===== src/rtl/id_ex_stage.sv =====
// ID/EX pipeline register with EX operand forwarding and ID hazard stall.
// Optional feature macro: ID_EX_FORWARD_EN (defined = EX/MEM and MEM/WB forwarding, load-use stall only).
module id_ex_stage #(
    parameter int W = 32
) (
    input  logic         clk,
    input  logic         rst,
    input  logic         id_valid,
    input  logic [W-1:0] id_rs_val,
    input  logic [W-1:0] id_rt_val,
    input  logic [W-1:0] id_imm,
    input  logic [4:0]   id_rs,
    input  logic [4:0]   id_rt,
    input  logic [4:0]   id_rd,
    input  logic         id_use_rs,
    input  logic         id_use_rt,
    input  logic         id_use_imm,
    input  logic [1:0]   id_alu_op,
    input  logic         id_is_sign,
    input  logic         id_reg_write,
    input  logic         id_mem_read,
    input  logic         id_mem_write,
    input  logic         flush,
    input  logic         hold,
    input  logic         exm_reg_write,
    input  logic [4:0]   exm_rd,
    input  logic [W-1:0] exm_result,
    input  logic         wb_reg_write,
    input  logic [4:0]   wb_rd,
    input  logic [W-1:0] wb_result,
    output logic         id_stall,
    output logic [W-1:0] alu_a,
    output logic [W-1:0] alu_b,
    output logic [1:0]   alu_op,
    output logic         alu_is_sign,
    output logic         ex_valid,
    output logic [4:0]   ex_rd,
    output logic         ex_reg_write,
    output logic         ex_mem_read,
    output logic         ex_mem_write,
    output logic [W-1:0] ex_store_val
);

    typedef struct packed {
        logic         valid;
        logic [4:0]   rs;
        logic [4:0]   rt;
        logic [4:0]   rd;
        logic [W-1:0] rs_val;
        logic [W-1:0] rt_val;
        logic [W-1:0] imm;
        logic         use_imm;
        logic [1:0]   op;
        logic         is_sign;
        logic         reg_write;
        logic         mem_read;
        logic         mem_write;
    } ex_state_t;

    ex_state_t    ex_q;
    ex_state_t    ex_d;
    logic         hazard;
    logic [W-1:0] rs_op;
    logic [W-1:0] rt_op;

    // A used, nonzero ID source that names the given destination register.
    function automatic logic src_hit(input logic use_src, input logic [4:0] src,
                                     input logic [4:0] dst);
        return use_src && (src == dst) && (src != 5'd0);
    endfunction

    // NOTE: every path assigns ex_d because it starts from a default; no latch is inferred.
    always_comb begin : next_state
        ex_d = ex_q;
        if (flush) begin
            ex_d = '0;
        end else if (hold) begin
            ex_d = ex_q;
        end else if (id_stall) begin
            ex_d = '0;
        end else begin
            ex_d.valid     = id_valid;
            ex_d.rs        = id_rs;
            ex_d.rt        = id_rt;
            ex_d.rd        = id_rd;
            ex_d.rs_val    = id_rs_val;
            ex_d.rt_val    = id_rt_val;
            ex_d.imm       = id_imm;
            ex_d.use_imm   = id_use_imm;
            ex_d.op        = id_alu_op;
            ex_d.is_sign   = id_is_sign;
            ex_d.reg_write = id_reg_write;
            ex_d.mem_read  = id_mem_read;
            ex_d.mem_write = id_mem_write;
        end
    end

    // NOTE: sequential state uses non-blocking assignments only.
    always_ff @(posedge clk or negedge rst) begin
        if (!rst) begin
            ex_q <= '0;
        end else begin
            ex_q <= ex_d;
        end
    end

`ifdef ID_EX_FORWARD_EN
    function automatic logic [W-1:0] fwd(input logic [4:0] r, input logic [W-1:0] latched,
                                         input logic exm_we, input logic [4:0] exm_dst,
                                         input logic [W-1:0] exm_val, input logic wb_we,
                                         input logic [4:0] wb_dst, input logic [W-1:0] wb_val);
        if (exm_we && exm_dst == r && r != 5'd0) return exm_val;
        if (wb_we && wb_dst == r && r != 5'd0) return wb_val;
        return latched;
    endfunction

    assign rs_op = fwd(ex_q.rs, ex_q.rs_val, exm_reg_write, exm_rd, exm_result,
                       wb_reg_write, wb_rd, wb_result);
    assign rt_op = fwd(ex_q.rt, ex_q.rt_val, exm_reg_write, exm_rd, exm_result,
                       wb_reg_write, wb_rd, wb_result);

    // Only a load in EX cannot be covered by forwarding.
    assign hazard = ex_q.valid && ex_q.mem_read &&
                    (src_hit(id_use_rs, id_rs, ex_q.rd) || src_hit(id_use_rt, id_rt, ex_q.rd));
`else
    logic unused_nofwd;
    assign unused_nofwd = ^{ex_q.rs, ex_q.rt, exm_result, wb_reg_write, wb_rd, wb_result};

    assign rs_op = ex_q.rs_val;
    assign rt_op = ex_q.rt_val;

    // MEM/WB needs no check: the register file returns the value being written.
    assign hazard = (ex_q.valid && ex_q.reg_write &&
                     (src_hit(id_use_rs, id_rs, ex_q.rd) || src_hit(id_use_rt, id_rt, ex_q.rd))) ||
                    (exm_reg_write &&
                     (src_hit(id_use_rs, id_rs, exm_rd) || src_hit(id_use_rt, id_rt, exm_rd)));
`endif

    assign id_stall     = id_valid && (hold || hazard);
    assign alu_a        = rs_op;
    assign alu_b        = ex_q.use_imm ? ex_q.imm : rt_op;
    assign ex_store_val = rt_op;
    assign alu_op       = ex_q.op;
    assign alu_is_sign  = ex_q.is_sign;
    assign ex_valid     = ex_q.valid;
    assign ex_rd        = ex_q.rd;
    assign ex_reg_write = ex_q.reg_write;
    assign ex_mem_read  = ex_q.mem_read;
    assign ex_mem_write = ex_q.mem_write;

endmodule

===== config.mk =====
export PLATFORM = asap7
export DESIGN_NAME = id_ex_stage
export DESIGN_NICKNAME = d
export VERILOG_FILES = /design/src/rtl/id_ex_stage.sv
export SDC_FILE = /design/constraint.sdc
export NUM_CORES = 1
export LEC_CHECK = 0
export BUFFER_PORTS_ARGS = -buffer_cell BUFx2_ASAP7_75t_R
export CAP_MARGIN = 20
export CORE_ASPECT_RATIO = 1.25
export CORE_MARGIN = 0.75
export CORE_UTILIZATION = 56
export CORNER = BC
export CTS_BUF_LIST = BUFx16f_ASAP7_75t_R
export DETAILED_ROUTE_END_ITERATION = 6
export GPL_TIMING_DRIVEN = 1
export PLACE_DENSITY = 0.95
export SYNTH_ARGS = -nofsm -noshare
export SYNTH_HDL_FRONTEND = slang
export SYNTH_SLANG_ARGS = --single-unit

===== constraint.sdc =====
# times in ps, capacitances in fF
create_clock -name clk -period 430 [get_ports clk]
set_input_delay 86 -clock clk [delete_from_list [all_inputs] [get_ports clk]]
set_output_delay 86 -clock clk [all_outputs]
set_load 0.5 [all_outputs]

==> metrics.yaml, run 1 <==
critical_path:
  crit_required_ps: 344
  worstSetupPathType: "in2out"
  crit_fanout: 4
  startpoint_type: "input pin"
  critPathArrivalTime_ps: 229
  end_kind: "output port"
sta:
  fin_crit_ps: 315.2
  finalCritPeriodShare_pct: 73.31
  fmax_mhz: 3172
  grt_setup_unrepaired: "no"
  tightest_slew_ps: 229.0
  final_max_slew_viol_count: 0
  hold_viol_final: 0
  setup_viol: 0
  setup_tns_ps: 0
  clock_skew_ps: 5.549
  fin_ws_ps: 114.8
  relSlewSlack_pct: 28.43
power_and_ir_drop:
  clock_power_share_pct: 38.6
  p_leak_nw: 63.42
  p_int_mw: 0.6094
  p_switching_mw: 0.2999
  irDropWorstVdd_mv: 3.017
  finalPower_mw: 0.9093
  seqPwrFrac_pct: 34.1
  sw_frac_of_total_pct: 32.98
  power_frac_comb_pct: 27.3
  pwr_density_cell_nw_per_um2: 7244
synth:
  seq_area_frac_synth_pct: 39.25
  synth_area_leaders: "DFFASRHQNx1 39%, OA21x2 14%, OAI21x1 12%, INVx1 9.1%, OR3x1 9.1%"
  yosysMostFrequentCell: "INVx1"
  syn_inst: 886
  ys_warn_count: 1
  yosys.area.top_type: "DFFASRHQNx1"
  synth_area_sq_um: 105.3
  synth_common_cells: "218 x INVx1, 141 x OA21x2, 113 x BUFx2"
  ys_ff_latch: 109
  async_flop_share_pct: 100.0
  synth_flop_cell: "DFFASRHQNx1"
  yosysUniqueCellTypes: 22
  yosysTopAreaCellShare_pct: 39.25
  avgSynthCellArea_sq_um: 0.1188
finish:
  final_area_sq_um: 125.5
  drive_gt1_share_pct: 37.86
  syn_to_final_growth_pct: 19.24
  num_antenna_cells: 0
  final_util_pct: 68.03
  nFillCells: 955
  finalNetCount: 1329
  multiInputGateArea_sq_um: 44.64
  seq_area_sq_um: 41.32
drt:
  via_per_inst: 6.503
  antenna_left: 0
  drtIter0Drc: 187
  routed_wl_microns: 2259
  routedWlPerCell_microns: 1.814
  vias: 8096
  remaining_drc_errors: 0
  dr.pass1.iters: 4
floorplanning:
  fp.dieArea_sq_um: 231.6
  core_sq_um: 184.5
  io_pins: 310
  rows: 56
  die_h_microns: 16.83
  start_util_pct: 57.06
  die_x_microns: 13.76
run:
  max_cap_viol_count: 0
clock_network:
  ctsHoldBuffers: 0
  cts_tree: "built"
  cts_resized: 0
  tritoncts_num_sinks: 109
  cts-htree-levels: 3
  numCtsBuffers: 9
  clockBufferDepth: 2
  cts.clk_slew.worst_paths_ps: 11
  root_buffer: "BUFx16f"
  insertion_delay_ps: 41
  post-cts-setup-buffers: 0
placement:
  dpl_worst_slack_ps: 102.7
  dp_hpwl_microns: 1613
  io_buffers: 239
  globalplace.congestion: 0.5710
  dpl-instance-area_sq_um: 122.2
hold_path:
  hold_path_class: "reg2reg"
global_routing:
  gr-total-overflow: 0
  grt_usage_pct: 11.88
  grt_start_max_net_pins: 110
  grt_first_pass_wirelength_microns: 3641
  grt_pass1_vias: 7768
run_status:
  status: "finished, final reports clean"
## layout make-up
type                    count  share of cell area, %
clock buffers               9                  2.300
clock inverters             7                 0.3949
inverters                 218                  7.596
well taps                 112                  2.602
repair buffers            248                  14.83
multi-input cells         433                  35.56
tie cells                 109                  3.798
flip-flops and latches    109                  32.92
## kinds of logic (layout without fill, tap and decap cells)
group / count (synthesis) / count (layout) / synth area share [%]
buf+inv: 343 / 482 / 18.38
compound gates: 252 / 252 / 25.99
simple gates: 165 / 165 / 13.90
flops: 109 / 109 / 39.25
xor+xnor: 16 / 16 / 2.437
other cells: 1 / 109 / 0.04155
## metal layers
layer / track usage [%] / wire (microns) / vias up
M3: 25.37 / 1177 / 613
M5: 4.528 / 141 / 0
M7: 0 / 0 / -
M1: - / - / 3083
M2: 24.98 / 705 / 4228
M6: 0 / 0 / 0
M4: 3.246 / 234 / 172
## path summary, 6_finish.rpt
check / start / end / slack, ps / cells past startpoint
worst max-delay path: id_rt[3] / id_stall / 115 / 7
worst min-delay path: ex_valid$_DFFE_PN0P_ / ex_valid$_DFFE_PN0P_ / 43 / 1
worst max register to register: ex_rd[4]$_DFFE_PN0P_ / ex_q[22]$_DFFE_PN0P_ / 150 / 6
worst min register to register: ex_valid$_DFFE_PN0P_ / ex_valid$_DFFE_PN0P_ / 43 / 1
max in group asynchronous: rst / ex_q[7]$_DFFE_PN0P_ / 231 / 2
min in group asynchronous: rst / ex_store_val[21]$_DFFE_PN0P_ / 66 / 1
## power by group through the flow
stage               sequential (mW)  combinational (mW)  clock (mW)
detailed placement            0.315               0.247           0
global placement              0.315               0.244           0
CTS                           0.310               0.248       0.352
floorplan                     0.310               0.185           0
finish                        0.310               0.248       0.351
global route                  0.312               0.261       0.364
## cells in the final DEF (no fill, tap or decap)
cell,count
AND2x2,1
TIEHIx1,109
NAND2x1,36
INVx3,2
NAND2x2,1
NOR2x1,1
OAI21x1,108
AO32x1,2
XOR2x2,6
OR5x1,2
OR4x2,1
INVx4,1
BUFx2,239
OR3x1,109
BUFx3,2
OA21x2,141
AND5x1,4
INVx2,2
INVx1,219
DFFASRHQNx1,109
OAI22x1,1
AND4x1,1
INVx5,1
OR2x2,6
BUFx6f,7
AND3x1,3
BUFx16f,9
XNOR2x2,10
## per-stage QoR
step	instances	hold WS (ps)
final	1245	43.16
after global routing	1245	45.15
after CTS	1245	42.39
after detailed placement	1229	42.20
after global placement	1229	41.47
after floorplan	994	40.25
## flip-flops by register name (all words and copies together), names as in the netlist
register and flops:
alu_a 32, alu_is_sign 1, alu_op 2, ex_mem_read 1, ex_mem_write 1, ex_q 33, ex_rd 5, ex_reg_write 1
ex_store_val 32, ex_valid 1
## critical path: stages
cell    delay (ps)
BUFx2           15
OR5x1           37
AND3x1          15
AO32x1          25
OR2x2           20
OA21x2          17
BUFx2           13
(Power assumes the default switching activity.)
==> inputs of run 2 (changes only) <==
--- a/config.mk
+++ b/config.mk
@@ -9,7 +9,7 @@
 export CAP_MARGIN = 20
 export CORE_ASPECT_RATIO = 1.25
 export CORE_MARGIN = 0.75
-export CORE_UTILIZATION = 56
+export CORE_UTILIZATION = 52
 export CORNER = BC
 export CTS_BUF_LIST = BUFx16f_ASAP7_75t_R
 export DETAILED_ROUTE_END_ITERATION = 6
==> constraint.sdc (replaced) <==
# times in ps, capacitances in fF
create_clock -name clk -period 310 [get_ports clk]
set_input_delay 62 -clock clk [delete_from_list [all_inputs] [get_ports clk]]
set_output_delay 62 -clock clk [all_outputs]
set_load 0.5 [all_outputs]
==> run 2 against run 1 <==
Setup slack worse by 89 ps. Die area is 6.9% higher. Utilization is 4.1 points lower. Design area is 1.2% higher. First-iteration DRC count is 35% lower. Combinational power is 41% higher. Non-clock buffer count is 12 higher. Clock power is 36% higher. Final cell count is 1.2% higher. Critical endpoint unchanged.
==> metrics.yaml, run 2 (synthesized netlist as in run 1, its figures left out) <==
critical_path:
  crit_fanout: 5
  startpoint_type: "flip-flop"
  end_kind: "output port"
  critPathArrivalTime_ps: 223
  worstSetupPathType: "reg2out"
  crit_required_ps: 248
sta:
  clock_skew_ps: 3.550
  final_max_slew_viol_count: 0
  holdWs_ps: 32.92
  fmax_mhz: 3515
  setup_viol: 0
  grt_setup_unrepaired: "no"
  fin_crit_ps: 284.5
  hold_viol_final: 0
  setup_tns_ps: 0
  fin_ws_ps: 25.48
  relSlewSlack_pct: 51.60
  tightest_slew_ps: 154.9
  finalCritPeriodShare_pct: 91.78
drt:
  drtIter0Drc: 122
  remaining_drc_errors: 0
  dr.pass1.iters: 4
  vias: 8092
  routedWlPerCell_microns: 1.813
  antenna_left: 0
  via_per_inst: 6.422
  routed_wl_microns: 2285
hold_path:
  hold_path_class: "in2async"
finish:
  num_antenna_cells: 0
  drive_gt1_share_pct: 38.37
  final_util_pct: 63.91
  nFillCells: 977
  final_common_cell: "BUFx2"
  multiInputGateArea_sq_um: 44.64
  final_cell_mix: "239 x BUFx2, 220 x INVx1, 141 x OA21x2"
  seq_area_sq_um: 41.32
  syn_to_final_growth_pct: 20.63
  finalNetCount: 1341
  final_cells: 1260
  regMostFlops: "ex_q"
  largest_reg_flops: 33
  final_area_sq_um: 127.0
clock_network:
  tritoncts_num_sinks: 109
  insertion_delay_ps: 38
  post-cts-setup-buffers: 0
  numCtsBuffers: 9
  root_buffer: "BUFx16f"
  cts.clk_slew.worst_paths_ps: 14
  clockBufferDepth: 2
  cts_tree: "built"
  cts_resized: 0
  ctsHoldBuffers: 0
  cts-htree-levels: 3
floorplanning:
  die_h_microns: 17.41
  fp.dieArea_sq_um: 247.6
  rows: 58
  core_sq_um: 198.7
  start_util_pct: 52.98
  io_pins: 310
  die_x_microns: 14.23
global_routing:
  grt_usage_pct: 11.19
  grt_start_max_net_pins: 109
  grt_first_pass_wirelength_microns: 3598
  grt_pass1_vias: 7883
  gr-total-overflow: 0
placement:
  dpl-instance-area_sq_um: 123.7
  place_inst: 1245
  io_buffers: 239
  globalplace.congestion: 0.5956
  dpl_worst_slack_ps: 25.14
  dp_hpwl_microns: 1722
run:
  max_cap_viol_count: 0
power_and_ir_drop:
  pwr_density_cell_nw_per_um2: 9904
  irDropWorstVdd_mv: 3.851
  finalPower_mw: 1.258
  p_leak_nw: 65.46
run_status:
  status: "finished, final reports clean"
==> run 2: area by class of cell <==
class | instances | area share [%]
Multi-Input combinational cell | 433 | 35.15
Sequential cell | 109 | 32.53
Timing Repair Buffer | 260 | 15.81
Inverter | 218 | 7.508
Tie cell | 109 | 3.754
Tap cell | 116 | 2.663
Clock buffer | 9 | 2.273
Clock inverter | 6 | 0.3100
==> run 2: per-layer routing <==
layer	vias up	GRT usage (%)	routed length, microns
M3	603	24.07	1189
M5	0	5.360	165
M4	173	2.054	236
M6	0	0	0
M2	4210	23.15	693
M1	3106	-	-
M7	-	0	0
==> run 2: critical path: stages, from the launching register on <==
cell and delay, ps:
DFFASRHQNx1 56, XOR2x2 30, AND5x1 29, AO32x1 22, OR2x2 17, OA21x2 15
BUFx2 13
==> run 2: power breakdown <==
group	internal [mW]	switching, mW	total (mW)
Sequential	0.398	0.0322	0.430
Clock	0.272	0.206	0.478
Combinational	0.177	0.172	0.349
==> run 2: final timing paths <==
path | from | endpoint | slack, ps | cells after the start
hold reg to reg | ex_valid$_DFFE_PN0P_ | ex_valid$_DFFE_PN0P_ | 43 | 1
setup / recovery | ex_rd[4]$_DFFE_PN0P_ | id_stall | 25 | 6
min in group clk | id_imm[6] | ex_q[13]$_DFFE_PN0P_ | 33 | 3
hold / removal | rst | ex_q[22]$_DFFE_PN0P_ | 33 | 1
max in group asynchronous | rst | ex_rd[2]$_DFFE_PN0P_ | 196 | 2
setup reg to reg | ex_rd[4]$_DFFE_PN0P_ | ex_store_val[7]$_DFFE_PN0P_ | 51 | 6
